[src/rtl/mem_stage_pkg.sv]
// Shared definitions for the memory stage: FSM encodings, control-bundle
// bit positions of the memory flags, and the flag-priority helper.
package mem_stage_pkg;

  localparam int unsigned CTRL_W = 33;

  // Bit positions of the memory flags inside the 33-bit control bundle.
  localparam int unsigned MEM_READ_B_BIT  = 8;
  localparam int unsigned MEM_READ_W_BIT  = 9;
  localparam int unsigned MEM_WRITE_B_BIT = 10;
  localparam int unsigned MEM_WRITE_W_BIT = 11;

  typedef enum logic [1:0] {
    StIdle  = 2'd0,
    StBeat0 = 2'd1,
    StBeat1 = 2'd2,
    StDone  = 2'd3
  } state_t;

  typedef struct packed {
    logic read;
    logic write;
    logic word;
  } access_t;

  // Read wins over write, word wins over byte; a write paired with a read is dropped.
  function automatic access_t resolve_access(input logic read_b, input logic read_w,
                                             input logic write_b, input logic write_w);
    access_t acc;
    acc.read  = read_b | read_w;
    acc.write = ~acc.read & (write_b | write_w);
    acc.word  = acc.read ? read_w : write_w;
    return acc;
  endfunction

endpackage

[src/rtl/ctrl_decode.sv]
// Control-bundle field extraction: exposes the memory flags and passes the
// bundle through so downstream logic latches exactly what was decoded.
module ctrl_decode
  import mem_stage_pkg::*;
(
  input  logic [CTRL_W-1:0] control_signals,
  output logic [CTRL_W-1:0] bundle,
  output logic              mem_read_b,
  output logic              mem_read_w,
  output logic              mem_write_b,
  output logic              mem_write_w
);

  assign bundle      = control_signals;
  assign mem_read_b  = control_signals[MEM_READ_B_BIT];
  assign mem_read_w  = control_signals[MEM_READ_W_BIT];
  assign mem_write_b = control_signals[MEM_WRITE_B_BIT];
  assign mem_write_w = control_signals[MEM_WRITE_W_BIT];

endmodule

[src/rtl/mem_stage_watchdog.sv]
// Per-beat bus timeout counter. Counts cycles of bus_req without bus_ack and
// flags the cycle in which the TIMEOUT_CYCLES-th unanswered cycle occurs.
module mem_stage_watchdog #(
  parameter int unsigned TIMEOUT_CYCLES = 255
) (
  input  logic clk,
  input  logic rst,
  input  logic bus_req,
  input  logic bus_ack,
  output logic timeout
);

  localparam logic [7:0] LastCount = 8'(TIMEOUT_CYCLES - 1);

  logic [7:0] cnt_q;

  // Counter is held at zero while req is low, so it starts from zero on each rise.
  always_ff @(posedge clk or posedge rst) begin
    if (rst) begin
      cnt_q <= 8'd0;
    end else if (!bus_req || bus_ack) begin
      cnt_q <= 8'd0;
    end else begin
      cnt_q <= cnt_q + 8'd1;
    end
  end

  assign timeout = bus_req && !bus_ack && (cnt_q == LastCount);

endmodule

[src/rtl/mem_stage.sv]
// Memory pipeline stage: runs byte/word loads and stores over an 8-bit req/ack
// bus and forwards the instruction's control bundle, pc and imm.
// Optional bus timeout with sticky fault flag: define MEM_STAGE_TIMEOUT_EN.
module mem_stage
  import mem_stage_pkg::*;
#(
  parameter int unsigned TIMEOUT_CYCLES = 255
) (
  input  logic              clk,
  input  logic              rst,
  input  logic              en,
  input  logic [CTRL_W-1:0] control_signals_in,
  input  logic [15:0]       pc_in,
  input  logic [15:0]       imm_in,
  input  logic [15:0]       addr_in,
  input  logic [15:0]       wdata_in,
  output logic              busy,
  output logic              bus_req,
  output logic              bus_we,
  output logic [15:0]       bus_addr,
  output logic [7:0]        bus_wdata,
  input  logic              bus_ack,
  input  logic [7:0]        bus_rdata,
  output logic [15:0]       rdata_out,
  output logic              rdata_valid,
  output logic [CTRL_W-1:0] control_signals_out,
  output logic [15:0]       pc_out,
  output logic [15:0]       imm_out
`ifdef MEM_STAGE_TIMEOUT_EN
  ,
  output logic              fault
`endif
);

  if (TIMEOUT_CYCLES < 1 || TIMEOUT_CYCLES > 255) begin : g_bad_timeout
    $error("mem_stage: TIMEOUT_CYCLES must be within 1..255");
  end

  state_t state_q, state_d;

  logic [CTRL_W-1:0] dec_bundle;
  logic              dec_read_b, dec_read_w, dec_write_b, dec_write_w;
  access_t           acc;

  logic [CTRL_W-1:0] ctrl_q;
  logic [15:0]       pc_q, imm_q, addr_q, wdata_q;
  logic              read_q, write_q, word_q;
  logic              gap_q;
  logic [7:0]        lo_q;

  logic              accept, is_mem, beat_ack, timeout, finish;
  logic [15:0]       load_result;

  ctrl_decode u_ctrl_decode (
    .control_signals (control_signals_in),
    .bundle          (dec_bundle),
    .mem_read_b      (dec_read_b),
    .mem_read_w      (dec_read_w),
    .mem_write_b     (dec_write_b),
    .mem_write_w     (dec_write_w)
  );

  assign acc      = resolve_access(dec_read_b, dec_read_w, dec_write_b, dec_write_w);
  assign is_mem   = acc.read | acc.write;
  assign accept   = (state_q == StIdle) && en;
  assign beat_ack = bus_req && bus_ack;
  assign busy     = (state_q != StIdle);

`ifdef MEM_STAGE_TIMEOUT_EN
  mem_stage_watchdog #(
    .TIMEOUT_CYCLES (TIMEOUT_CYCLES)
  ) u_watchdog (
    .clk     (clk),
    .rst     (rst),
    .bus_req (bus_req),
    .bus_ack (bus_ack),
    .timeout (timeout)
  );

  // Sticky fault: once a beat times out it stays set until reset.
  always_ff @(posedge clk or posedge rst) begin
    if (rst) begin
      fault <= 1'b0;
    end else if (timeout) begin
      fault <= 1'b1;
    end
  end
`else
  assign timeout = 1'b0;
`endif

  // State register.
  always_ff @(posedge clk or posedge rst) begin
    if (rst) begin
      state_q <= StIdle;
    end else begin
      state_q <= state_d;
    end
  end

  // Next-state: one beat for byte access, two for word; timeout skips to DONE.
  always_comb begin
    state_d = state_q;
    unique case (state_q)
      StIdle:  if (en && is_mem) state_d = StBeat0;
      StBeat0: begin
        if (beat_ack) begin
          state_d = word_q ? StBeat1 : StDone;
        end else if (timeout) begin
          state_d = StDone;
        end
      end
      StBeat1: if (beat_ack || timeout) state_d = StDone;
      StDone:  state_d = StIdle;
      default: state_d = StIdle;
    endcase
  end

  // Bus outputs decoded from state; the first BEAT1 cycle is the req-low gap.
  always_comb begin
    bus_req   = 1'b0;
    bus_we    = 1'b0;
    bus_addr  = addr_q;
    bus_wdata = wdata_q[7:0];
    unique case (state_q)
      StBeat0: begin
        bus_req = 1'b1;
        bus_we  = write_q;
      end
      StBeat1: begin
        bus_req   = ~gap_q;
        bus_we    = write_q & ~gap_q;
        bus_addr  = addr_q + 16'd1;
        bus_wdata = wdata_q[15:8];
      end
      default: ;
    endcase
  end

  // Latch the instruction whenever the stage accepts one.
  always_ff @(posedge clk or posedge rst) begin
    if (rst) begin
      ctrl_q  <= '0;
      pc_q    <= 16'd0;
      imm_q   <= 16'd0;
      addr_q  <= 16'd0;
      wdata_q <= 16'd0;
      read_q  <= 1'b0;
      write_q <= 1'b0;
      word_q  <= 1'b0;
    end else if (accept) begin
      ctrl_q  <= dec_bundle;
      pc_q    <= pc_in;
      imm_q   <= imm_in;
      addr_q  <= addr_in;
      wdata_q <= wdata_in;
      read_q  <= acc.read;
      write_q <= acc.write;
      word_q  <= acc.word;
    end
  end

  // Inter-beat gap marker and low-byte capture of a word load.
  always_ff @(posedge clk or posedge rst) begin
    if (rst) begin
      gap_q <= 1'b0;
      lo_q  <= 8'd0;
    end else begin
      gap_q <= (state_q == StBeat0) && beat_ack && word_q;
      if ((state_q == StBeat0) && beat_ack && read_q) begin
        lo_q <= bus_rdata;
      end
    end
  end

  assign finish = (state_q != StDone) && (state_d == StDone);

  always_comb begin
    if (timeout) begin
      load_result = 16'hFFFF;
    end else if (word_q) begin
      load_result = {bus_rdata, lo_q};
    end else begin
      load_result = {8'h00, bus_rdata};
    end
  end

  // Forwarded outputs: pass-through for non-memory ops, loaded on entry to DONE otherwise.
  always_ff @(posedge clk or posedge rst) begin
    if (rst) begin
      control_signals_out <= '0;
      pc_out              <= 16'd0;
      imm_out             <= 16'd0;
      rdata_out           <= 16'd0;
      rdata_valid         <= 1'b0;
    end else begin
      rdata_valid <= 1'b0;
      if (accept && !is_mem) begin
        control_signals_out <= dec_bundle;
        pc_out              <= pc_in;
        imm_out             <= imm_in;
      end else if (finish) begin
        control_signals_out <= ctrl_q;
        pc_out              <= pc_q;
        imm_out             <= imm_q;
        if (read_q) begin
          rdata_valid <= 1'b1;
          rdata_out   <= load_result;
        end
      end
    end
  end

endmodule

[config.mk]
export PLATFORM = ihp-sg13g2
export DESIGN_NAME = mem_stage
export DESIGN_NICKNAME = d
export VERILOG_FILES = /design/src/rtl/mem_stage_pkg.sv /design/src/rtl/ctrl_decode.sv /design/src/rtl/mem_stage_watchdog.sv /design/src/rtl/mem_stage.sv
export SDC_FILE = /design/constraint.sdc
export NUM_CORES = 1
export LEC_CHECK = 0
export ABC_AREA = 1
export BUFFER_PORTS_ARGS = -buffer_cell sg13g2_buf_1
export CAP_MARGIN = 10
export CELL_PAD_IN_SITES_DETAIL_PLACEMENT = 1
export CELL_PAD_IN_SITES_GLOBAL_PLACEMENT = 2
export CORE_AREA = 30 30 220 242
export CTS_CLUSTER_SIZE = 6
export DETAILED_ROUTE_END_ITERATION = 16
export DIE_AREA = 0 0 250 272
export GPL_TIMING_DRIVEN = 0
export HOLD_SLACK_MARGIN = 0.06
export PLACE_DENSITY = 0.91
export SYNTH_ARGS = -nofsm -noshare
export SYNTH_HDL_FRONTEND = slang
export SYNTH_SLANG_ARGS = --single-unit
[constraint.sdc]
create_clock -name clk -period 12.22 [get_ports clk]
set_input_delay 2.444 -clock clk [delete_from_list [all_inputs] [get_ports clk]]
set_output_delay 2.444 -clock clk [all_outputs]
set_load 0.005 [all_outputs]
# ---- After elaboration in Yosys (flattened, before gate mapping)
# Cells that the tools add are included.
dict set report classes {
  add_sub_neg 1
  n_eq_ne 5
  mux 20
  n_bitwise 8
  reduce_logical 13
}
# operator n
set ops {}
lappend ops {{2-to-1 mux 16 bit} 6}
lappend ops {{2-to-1 mux 33 bit} 2}
lappend ops {{adder 16 x 1 -> 16 bit, second input constant} 1}
lappend ops {{logical AND 1 bit} 8}
lappend ops {{2-to-1 mux 8 bit} 1}
lappend ops {{one-hot mux 2 bit (4 select lines)} 1}
lappend ops {{== test 2 bit, second input constant} 3}
lappend ops {{2-to-1 mux 2 bit} 3}
lappend ops {{2-to-1 mux 1 bit} 5}
lappend ops {{one-hot mux 1 bit (2 select lines)} 2}
lappend ops {{nonzero test 2 bit} 2}
lappend ops {{inverter 1 bit} 3}
lappend ops {{OR 1 bit} 3}
lappend ops {{AND reduction 3 bit} 1}
lappend ops {{bitwise AND 1 bit} 2}
lappend ops {{== test 2 x 1 -> 1 bit, second input constant} 1}
lappend ops {{zero test 2 bit} 1}
lappend ops {{inequality test 2 bit, second input constant} 1}
lappend ops {{zero test 1 bit} 1}
dict set report word_totals {
  ff_bits 193
  inputBits 109
  output_inout_bits 109
  elab_cells 63
}

# ---- Depth between registers and ports, before layout
# Gate-level depths: netlist (run 1).
dict set report logic_depth {
  ltp_word 11
  mapped_depth 13
  mapped_depth_nobuf 11
}

# ---- Modules after synthesis
# From an unflattened synthesis (run 1), not the netlist that was laid out.
dict set report hier_totals {
  cells_unflattened 903
  hier_area_um2 15663.1
}
# module n_inst cells_per_inst area_per_inst_um2 seq_area_each_um2
set by_module_without_submodules {}
lappend by_module_without_submodules {mem_stage 1 866 15394.6 9454.8}
lappend by_module_without_submodules {ctrl_decode 1 37 268.5 0.0}

# ---- Least setup slack after synthesis (run 1)
# OpenSTA, ideal clock, no wires.
dict set report synth_path {
  kind {reg2out}
  start {reg state_q[0]}
  end {out bus_addr[15]}
  arrival_time_ns 1.327
  required_time_ns 9.776
  slack_ns 8.449
  stages_incl_launch_ff 11
  path_buffers 0
  cell_sequence {dfrbpq_1 inv_4 nand3_1 nor3_2 nand4_1 nor3_2 nand4_1 nor2_1 nand3_1 nand2_1 nand2_1}
}
dict set report synth_via {
  elab_chain_len 2
}
# element line_no
set synth_lines {}
lappend synth_lines {{from (decl)} mem_stage.sv:39} ;# state_t state_q, state_d;
lappend synth_lines {{from (signal assigned)} mem_stage.sv:95} ;# state_q <= StIdle;
lappend synth_lines {{from (signal assigned)} mem_stage.sv:97} ;# state_q <= state_d;
lappend synth_lines {{== test 2 bit} mem_stage.sv:125} ;# unique case (state_q)
lappend synth_lines {{2-to-1 mux 16 bit} mem_stage.sv:125}
lappend synth_lines {{to (decl)} mem_stage.sv:20} ;# output logic [15:0] bus_addr,
# Every way passes these cells.

# ---- Worst setup path after layout (run 1)
# Same ends and word-level chain as after synthesis.

==> results of run 1 <==
[final cells by class]
| type | instances | share of cell area |
|---|---|---|
| timing repair buffer | 295 | 0.115 |
| multi-input combinational | 442 | 0.235 |
| buffer | 48 | 0.0193 |
| clock inverter | 1 | 0.000294 |
| inverter | 131 | 0.0389 |
| clock buffer | 49 | 0.0811 |
| sequential | 193 | 0.510 |
[cells by family (layout without fill, tap and decap cells)]
kind of cell    Yosys count  in the layout  synth area share
mux                      39             39            0.0475
simple gates            181            181            0.0943
buf+inv                 179            524            0.0724
flops                   193            193             0.635
xor+xnor                  9              9           0.00877
compound gates          213            213             0.142
[worst max-delay path, delay by kind of cell (launching register included)]
kind                   cells  cell delay [ns]
buffers and inverters      2             0.13
flip-flops                 1             0.20
AND/OR/NAND/NOR            8             1.39
[per-stage QoR]
| stage | std cells | utilization | worst slack [ns] |
|---|---|---|---|
| after floorplan | 814 | - | 6.29 |
| after global placement | 1031 | 0.410 | 4.90 |
| after detailed placement | 1109 | 0.424 | 7.38 |
| after CTS | 1159 | 0.462 | 7.57 |
| after global routing | 1159 | 0.462 | 7.34 |
| final | 1159 | 0.462 | 7.67 |
[power breakdown]
part	total, uW	switching, uW	internal, uW
combinational	601	363	238
clock	586	197	389
sequential	1340	87.3	1250
total	2530	647	1880
[worst min path at each step]
stage / startpoint / endpoint / slack (ns) / cells after the start
6_report: lo_q[0] / lo_q[0] / 0.29 / 2
5_1_grt: ctrl_q[4] / ctrl_q[4] / 0.30 / 2
4_1_cts: control_signals_out[9] / control_signals_out[9] / 0.29 / 2
3_5_place_dp: control_signals_out[9] / control_signals_out[9] / 0.28 / 2
3_3_place_gp: imm_q[4] / imm_q[4] / 0.28 / 2
2_1_floorplan: lo_q[0] / lo_q[0] / 0.27 / 2
[synthesized netlist by cell type]
library cell / instances / area share
dfrbpq_1: 193 / 0.64
inv_1: 129 / 0.047
o21ai_1: 95 / 0.058
nor2_1: 84 / 0.041
nand2_1: 68 / 0.033
a21oi_1: 57 / 0.035
buf_1: 43 / 0.021
a22oi_1: 41 / 0.030
mux2_1: 39 / 0.048
a221oi_1: 19 / 0.019
nand3_1: 17 / 0.010
xnor2_1: 9 / 0.0088
buf_2: 5 / 0.0030
nor3_2: 3 / 0.0033
and2_1: 2 / 0.0012
nand4_1: 2 / 0.0015
nor2b_1: 2 / 0.0012
a21o_1: 1 / 0.00085
inv_2: 1 / 0.00049
inv_4: 1 / 0.00073
nand2b_1: 1 / 0.00061
nor3_1: 1 / 0.00061
nor4_2: 1 / 0.0015
[metal layers]
| metal | vias up | track usage | part of all wire |
|---|---|---|---|
| Metal1 | 3543 | - | - |
| Metal2 | 3316 | 0.209 | 0.54 |
| Metal3 | 56 | 0.135 | 0.45 |
| Metal4 | 2 | 0.000192 | 0.012 |
| Metal5 | - | 0 | 0.0016 |
==> impl_metrics.py, run 1 <==
metrics = {
    "run_status": {
        "status": "complete, but fails checks",
        "violations": "fanout limit",
    },
    "worst_setup_path": {
        "crit_path_end_kind": "primary output",
        "ff2ff_setup_slack_ns": 9.83,
        "crit_path_top_delay_cell": "nand4_1",
        "worstReg2RegEnd": "control_signals_out[24]",
        "rr_worst_depth": 14,
        "required_ns": 9.78,
        "cp-endpoint": "bus_addr[15]",
        "cp_cell_sequence": "inv_4 > nand3_1 > nor3_2 > nand4_1 > nor3_2 > nand4_1 > nor3_2 > nand3_1 > nand2_1 > buf_1",
        "crit_arrival_ns": 2.11,
        "cp_common_cell": "nor3_2",
        "critPathMaxFanout": 5,
        "startpoint": "state_q[0]",
        "critical-path-max-stage-delay_ns": 0.28,
        "worstSetupStartpointType": "flop",
        "rr_startpoint": "state_q[0]",
        "crit_type": "flop to primary output",
    },
    "timing": {
        "hold_viol": 0,
        "min_period_over_period": 0.372,
        "hold_ws_ns": 0.286,
        "relSlewSlack": 0.877,
        "fmax_ghz": 0.220,
        "fin_crit_ns": 4.55,
        "rsz0062_at_grt": "no",
        "skew_ns": 0.00461,
        "slew_viol_final": 0,
        "setup_viol": 0,
        "drv_fanout": 1,
        "worstMarginPinSlew_ns": 0.307,
        "tns_ns": 0,
    },
    "grt": {
        "antenna_found_initial": 0,
        "grt_usage": 0.0841,
        "grt_pass1_wl_microns": 62500,
        "grt_max_degree": 17,
        "grt_pass1_vias": 7698,
        "grt_overflow": 0,
    },
    "detailed_routing": {
        "vias": 6917,
        "wl_microns": 43400,
        "wl_metal4_microns": 529,
        "postRouteAntennaNets": 0,
        "route.metal3.wl_microns": 19500,
        "first_iter_violations": 293,
        "drc": 0,
        "via_per_inst": 5.97,
        "wire_per_inst_microns": 37.5,
        "wirelength_metal2_microns": 23300,
        "dr.pass1.iters": 4,
    },
    "final_layout": {
        "fillers": 2752,
        "final_common_cell": "buf_1",
        "syn2layout_area_growth_pct": 24.5,
        "drive_gt1_frac": 0.0518,
        "top_regs": "control_signals_out x33, ctrl_q x33",
        "design_area_sq_um": 18500,
        "multi_input_area_sq_um": 4360,
        "nets": 1269,
        "antenna_cells": 0,
        "seqCellArea_sq_um": 9450,
        "layout_common_cells": "buf_1, dfrbpq_1, inv_1, o21ai_1, nor2_1",
    },
    "floorplan": {
        "die_h_microns": 272,
        "pin_count": 218,
        "rows": 56,
        "die_x_microns": 250,
        "core_area_sq_um": 40100,
        "nWellTaps": 0,
        "start_util": 0.371,
        "dieArea_sq_um": 68000,
    },
    "cts": {
        "clk_pin_slew_ns": 0.03,
        "postCtsSetupBuffers": 0,
        "clk_path_buf_depth": 3,
        "cts.repair.resized": 0,
        "cts_buffers": 49,
        "root_buffer": "buf_8",
        "cts_tree": "done",
        "ctsHoldBuffers": 0,
        "clkSinkCount": 193,
        "htree_levels": 5,
        "clock_latency_ns": 0.37,
    },
    "yosys": {
        "syn_nets": 923,
        "yosysSeqAreaShare": 0.635,
        "avgSynthCellArea_sq_um": 18.3,
        "netlist_area_sq_um": 14900,
        "yosys_register_bits": 193,
        "yosys_warnings": 1,
        "synth_cells": 814,
        "yosysUniqueCellTypes": 23,
    },
    "pwr": {
        "ir_worst_vdd_mv": 1.68,
        "leakage_uw": 1.35,
        "power_density_nw_per_um2": 136,
        "p_total_uw": 2530,
    },
    "min_path": {
        "worstHoldPathType": "flop to flop",
    },
    "placement": {
        "gp_congestion": 0.557,
        "hpwl_microns": 35600,
        "place_area_sq_um": 17000,
        "portBuffers": 217,
    },
    "run": {
        "max-cap-violations": 0,
    },
}
Power figures use the tool's default switching activity.
==> run 2: changes to the inputs <==
- ABC_AREA: 1 -> 0
- CORE_AREA: 30 30 220 242 -> 30 30 223 245
- DIE_AREA: 0 0 250 272 -> 0 0 253 275
- PLACE_DENSITY: 0.91 -> 0.86
- clock period: 12.22 -> 4.5 ns (I/O delays scaled with it)
==> impl_metrics.py, run 2 <==
metrics = {
    "min_path": {
        "holdPathStages": 2,
        "hold_end": "pc_q[6]",
        "min-delay-start": "pc_q[6]",
        "worstHoldPathType": "flop to flop",
    },
    "pwr": {
        "leakage_uw": 1.41,
        "switching_power_uw": 1630,
        "p_seq_frac": 0.528,
        "clkPwrFrac": 0.222,
        "ir_worst_vdd_mv": 3.08,
        "intPower_uw": 5520,
        "power_density_nw_per_um2": 377,
        "swShare": 0.228,
        "combPwrFrac": 0.249,
    },
    "worst_setup_path": {
        "crit_type": "primary input to flop",
        "cp_cell_sequence": "buf_1 > nor2b_1 > a22oi_1 > buf_1 > buf_4 > buf_1 > buf_2 > buf_1 > buf_2 > buf_1 > nor2_1 > a221oi_1",
        "rr_startpoint": "state_q[1]",
        "critical-path-max-stage-delay_ns": 0.25,
        "ff2ff_setup_slack_ns": 2.45,
        "crit_arrival_ns": 2.66,
        "worstSetupStartpointType": "primary input",
        "critPathMaxFanout": 8,
        "cp_common_cell": "buf_1",
        "crit_path_end_kind": "flop",
        "rr_worst_depth": 11,
        "required_ns": 4.72,
        "crit_path_top_delay_cell": "buf_1",
        "worstReg2RegEnd": "imm_out[6]",
    },
    "yosys": {
        "yosysUniqueCellTypes": 26,
        "yosys-top-cells-count": "dfrbpq_1, mux2_1, inv_1, o21ai_1, nand2_1",
        "synthFlopType": "dfrbpq_1",
        "yosysMostFrequentCell": "dfrbpq_1",
        "synth_top_area_share": 0.615,
        "syn_nets": 777,
        "avgSynthCellArea_sq_um": 23.0,
        "ys_top_cells_by_area": "dfrbpq_1, mux2_1, o21ai_1",
        "yosys_warnings": 1,
        "netlist_area_sq_um": 15400,
        "yosys_register_bits": 193,
        "synth_top_area_cell": "dfrbpq_1",
        "yosysSeqAreaShare": 0.615,
        "synth_cells": 668,
    },
    "detailed_routing": {
        "postRouteAntennaNets": 0,
        "drc": 0,
        "wire_per_inst_microns": 38.6,
        "dr.pass1.iters": 4,
        "wl_microns": 38600,
        "first_iter_violations": 275,
        "vias": 6157,
        "via_per_inst": 6.15,
    },
    "timing": {
        "drv_fanout": 1,
        "rsz0062_at_grt": "no",
        "hold_viol": 0,
        "relSlewSlack": 0.831,
        "skew_ns": 0.0227,
        "fin_crit_ns": 2.45,
        "slew_viol_final": 0,
        "setup_slack_ns": 2.05,
        "fmax_ghz": 0.409,
        "tns_ns": 0,
        "worstMarginPinSlew_ns": 0.424,
        "min_period_over_period": 0.543,
        "setup_viol": 0,
    },
    "run_status": {
        "status": "complete, but fails checks",
        "violations": "fanout limit",
    },
    "cts": {
        "cts.repair.resized": 0,
        "cts_tree": "done",
        "ctsHoldBuffers": 0,
        "clkSinkCount": 193,
        "clk_path_buf_depth": 3,
        "htree_levels": 5,
        "postCtsSetupBuffers": 0,
        "cts_buffers": 49,
        "clock_latency_ns": 0.38,
        "clk_pin_slew_ns": 0.03,
        "root_buffer": "buf_8",
    },
    "final_layout": {
        "syn2layout_area_growth_pct": 23.2,
        "antenna_cells": 0,
        "final_common_cell": "buf_1",
        "drive_gt1_frac": 0.0669,
        "nets": 1111,
        "layout_common_cells": "buf_1, dfrbpq_1, mux2_1, inv_1, o21ai_1",
        "top_regs": "control_signals_out x33, ctrl_q x33",
    },
    "floorplan": {
        "die_x_microns": 253,
        "start_util": 0.377,
        "rows": 56,
        "dieArea_sq_um": 69600,
        "pin_count": 218,
        "nWellTaps": 0,
        "core_area_sq_um": 40700,
        "die_h_microns": 275,
    },
    "grt": {
        "grt_usage": 0.0731,
        "grt_overflow": 0,
        "antenna_found_initial": 0,
        "grt_pass1_vias": 7004,
        "grt_pass1_wl_microns": 56700,
        "grt_max_degree": 17,
    },
    "placement": {
        "hpwl_microns": 30800,
        "dp_slack_ns": 1.61,
        "portBuffers": 216,
        "gp_congestion": 0.553,
    },
    "run": {
        "max-cap-violations": 0,
    },
}
-- run 2: changes by cell type after synthesis, moves of 6 or more --
cell     before  now
a21o_1        1   15
a21oi_1      57    1
a22oi_1      41    2
and2_1        2   15
buf_1        43   29
buf_4         0    6
inv_1       129   56
mux2_1       39  177
nand2_1      68   30
nand3_1      17    5
nand4_1       2   18
nor2_1       84   23
o21ai_1      95   39
-- run 2: final cells by class --
type,count,area [sq um]
repair buffers,283,2050
clock inverters,1,5.44
flip-flops and latches,193,9450
fillers,2601,21800
inverters,56,305
clock buffers,49,1500
plain buffers,44,379
multi-input cells,375,5240
-- run 2: per-stage QoR --
stage	instance area, sq um	total power [uW]	util	hold slack (ns)	instances
finish	18900	7150	0.465	0.284	1001
global route	18900	7510	0.465	0.299	1001
CTS	18900	7240	0.465	0.284	1001
detailed placement	17400	5620	0.428	0.277	951
global placement	16900	5540	0.416	0.272	884
floorplan	15400	4880	-	0.261	668
-- run 2: cells by family after synthesis --
logic type | share of synthesized area
flops | 0.615
compound gates | 0.0553
xor+xnor | 0.0151
mux | 0.209
buf+inv | 0.0445
simple gates | 0.0612
-- run 2: worst max-delay path by stage --
stage          startpoint           end  slack [ns]  cells past startpoint
2_1_floorplan         rst     addr_q[0]        0.12                      1
3_3_place_gp          rst      imm_q[3]       -1.35                      2
3_5_place_dp      bus_ack    imm_out[6]        1.61                     12
4_1_cts         addr_q[3]  bus_addr[10]        2.00                      6
5_1_grt           bus_ack    imm_out[6]        1.90                     12
6_report          bus_ack    imm_out[6]        2.05                     12
-- run 2: routing by layer --
layer / wire length (microns) / global-route usage / up-vias / part of all wire
Metal1: - / - / 3142 / -
Metal2: 21300 / 0.184 / 2988 / 0.55
Metal3: 17200 / 0.116 / 27 / 0.44
Metal4: 191 / 0 / 0 / 0.0049
Metal5: 0 / 0 / - / 0
-- run 2: critical path, delay by kind of cell --
family / cells / cell delay [ns]
AND/OR/NAND/NOR: 2 / 0.17
buffers and inverters: 8 / 1.40
AO/OA/AOI/OAI: 2 / 0.18
-- run 2: power by group through the flow --
| stage | registers [uW] | logic, uW | clock network [uW] |
|---|---|---|---|
| floorplan | 3760 | 1110 | 0 |
| CTS | 3790 | 1840 | 1610 |
| global route | 3840 | 1980 | 1690 |
| detailed placement | 3800 | 1820 | 0 |
| finish | 3780 | 1780 | 1590 |
| global placement | 3820 | 1720 | 0 |
==> run 3: changes to the inputs <==
- CORE_AREA: 30 30 223 245 -> 30 30 234 258
- DIE_AREA: 0 0 253 275 -> 0 0 264 288
- PLACE_DENSITY: 0.86 -> 0.82
- clock period: 4.5 -> 2.2 ns (I/O delays scaled with it)
==> impl_metrics.py, run 3 (synthesis results as in run 2) <==
metrics = {
    "cts": {
        "ctsHoldBuffers": 0,
        "cts_buffers": 49,
        "cts_tree": "done",
        "clock_latency_ns": 0.38,
        "clkSinkCount": 193,
        "htree_levels": 5,
        "clk_path_buf_depth": 3,
        "clk_pin_slew_ns": 0.03,
        "root_buffer": "buf_8",
    },
    "floorplan": {
        "pin_count": 218,
        "core_area_sq_um": 46200,
        "start_util": 0.333,
        "rows": 60,
        "die_x_microns": 264,
        "nWellTaps": 0,
        "die_h_microns": 288,
        "dieArea_sq_um": 76000,
    },
    "worst_setup_path": {
        "crit_path_end_kind": "primary output",
        "critPathMaxFanout": 6,
        "rr_worst_depth": 11,
        "worstSetupStartpointType": "flop",
        "rr_startpoint": "state_q[1]",
        "startpoint": "addr_q[3]",
        "cpLargestDelayFamily": "simple AND/OR/NAND/NOR gates",
        "crit_path_top_delay_cell": "nor3_1",
        "cp_cell_sequence": "buf_1 > nand4_1 > nor3_1 > and4_1 > xor2_1 > buf_1",
        "ff2ff_setup_slack_ns": 0.26,
        "crit_type": "flop to primary output",
        "critical-path-max-stage-delay_ns": 0.27,
        "path_buf_inv": 2,
        "required_ns": 1.76,
        "worstReg2RegEnd": "imm_out[1]",
        "crit_cells": 6,
        "cp_common_cell": "buf_1",
        "cp-endpoint": "bus_addr[10]",
        "crit_arrival_ns": 1.55,
    },
    "detailed_routing": {
        "drc": 0,
        "via_per_inst": 6.08,
        "wire_per_inst_microns": 39.5,
        "vias": 6097,
        "postRouteAntennaNets": 0,
        "dr.pass1.iters": 4,
        "wirelength_metal2_microns": 21700,
        "wl_microns": 39700,
        "first_iter_violations": 240,
        "route.metal3.wl_microns": 17900,
        "wl_metal4_microns": 97,
    },
    "grt": {
        "grt_usage": 0.0685,
        "grt_pass1_vias": 6956,
        "grt_pass1_wl_microns": 57500,
        "antenna_found_initial": 0,
        "grt_overflow": 0,
        "grt_max_degree": 17,
    },
    "final_layout": {
        "utilization": 0.411,
        "nets": 1113,
        "top_regs": "control_signals_out x33, ctrl_q x33",
        "final_common_cell": "buf_1",
        "drive_gt1_frac": 0.0688,
        "design_area_sq_um": 19000,
        "syn2layout_area_growth_pct": 23.3,
        "layout_common_cells": "buf_1, dfrbpq_1, mux2_1, inv_1, o21ai_1",
        "antenna_cells": 0,
    },
    "placement": {
        "gp_congestion": 0.536,
        "place_area_sq_um": 17400,
        "dp_slack_ns": -0.249,
        "portBuffers": 216,
        "hpwl_microns": 31900,
    },
    "pwr": {
        "p_total_uw": 14600,
        "power_density_nw_per_um2": 772,
        "ir_worst_vdd_mv": 7.88,
        "leakage_uw": 1.75,
    },
    "run_status": {
        "violations": "fanout limit",
        "status": "complete, but fails checks",
    },
    "timing": {
        "skew_ns": 0.0177,
        "min_period_over_period": 0.906,
        "worstMarginPinSlew_ns": 0.443,
        "rsz0062_at_grt": "no",
        "drv_fanout": 1,
        "setup_viol": 0,
        "setup_slack_ns": 0.206,
        "slew_viol_final": 0,
        "relSlewSlack": 0.823,
        "fmax_ghz": 0.502,
        "tns_ns": 0,
        "fin_crit_ns": 1.99,
        "hold_viol": 0,
    },
    "run": {
        "max-cap-violations": 0,
    },
    "min_path": {
        "worstHoldPathType": "primary input to flop",
    },
}
## run 3: cell types whose count changed in the layout (fill, tap and decap cells not counted)
cell and change:
inv_1 -1, buf_2 +1, inv_4 +1, buf_1 +1
## run 3: metrics by stage
step,hold WS (ns),cells
floorplan,0.261,668
global placement,0.272,884
global route,0.190,1003
detailed placement,0.277,953
finish,0.255,1003
CTS,0.225,1003
## run 3: tightest hold or removal path: stages
cell and delay (ns):
buf_1 0.05, inv_1 0.04, o21ai_1 0.06
## run 3: report_power, final
part / internal [uW] / total (uW) / switching, uW
logic: 1980 / 3650 / 1670
clock network: 2160 / 3270 / 1100
registers: 7150 / 7730 / 582
total: 11300 / 14600 / 3350
## run 3: per-layer routing
metal | share of wire | track usage
Metal2 | 0.55 | 0.168
Metal3 | 0.45 | 0.112
Metal4 | 0.0024 | 0
Metal5 | 0 | 0
## run 3: repair_timing
item                       4_1_cts  5_1_grt
setup buffers                    0        0
gates resized for setup          0        1
setup endpoints to repair        0        8
## run 3: how the worst min path moves through the flow
stage / start / to / cells past startpoint
global placement: pc_q[10] / pc_q[10] / 2
finish: pc_in[1] / pc_q[1] / 3
global route: wdata_in[4] / wdata_q[4] / 2
floorplan: write_q / write_q / 2
detailed placement: pc_q[12] / pc_q[12] / 2
CTS: wdata_in[2] / wdata_q[2] / 2
## run 3: final cells by class
cell class	instances	area (sq um)
fill	3041	27200
inverter	56	310
timing repair buffer	285	2070
sequential	193	9450
clock inverter	1	5.44
buffer	44	379
clock buffer	49	1500
multi-input combinational	375	5240
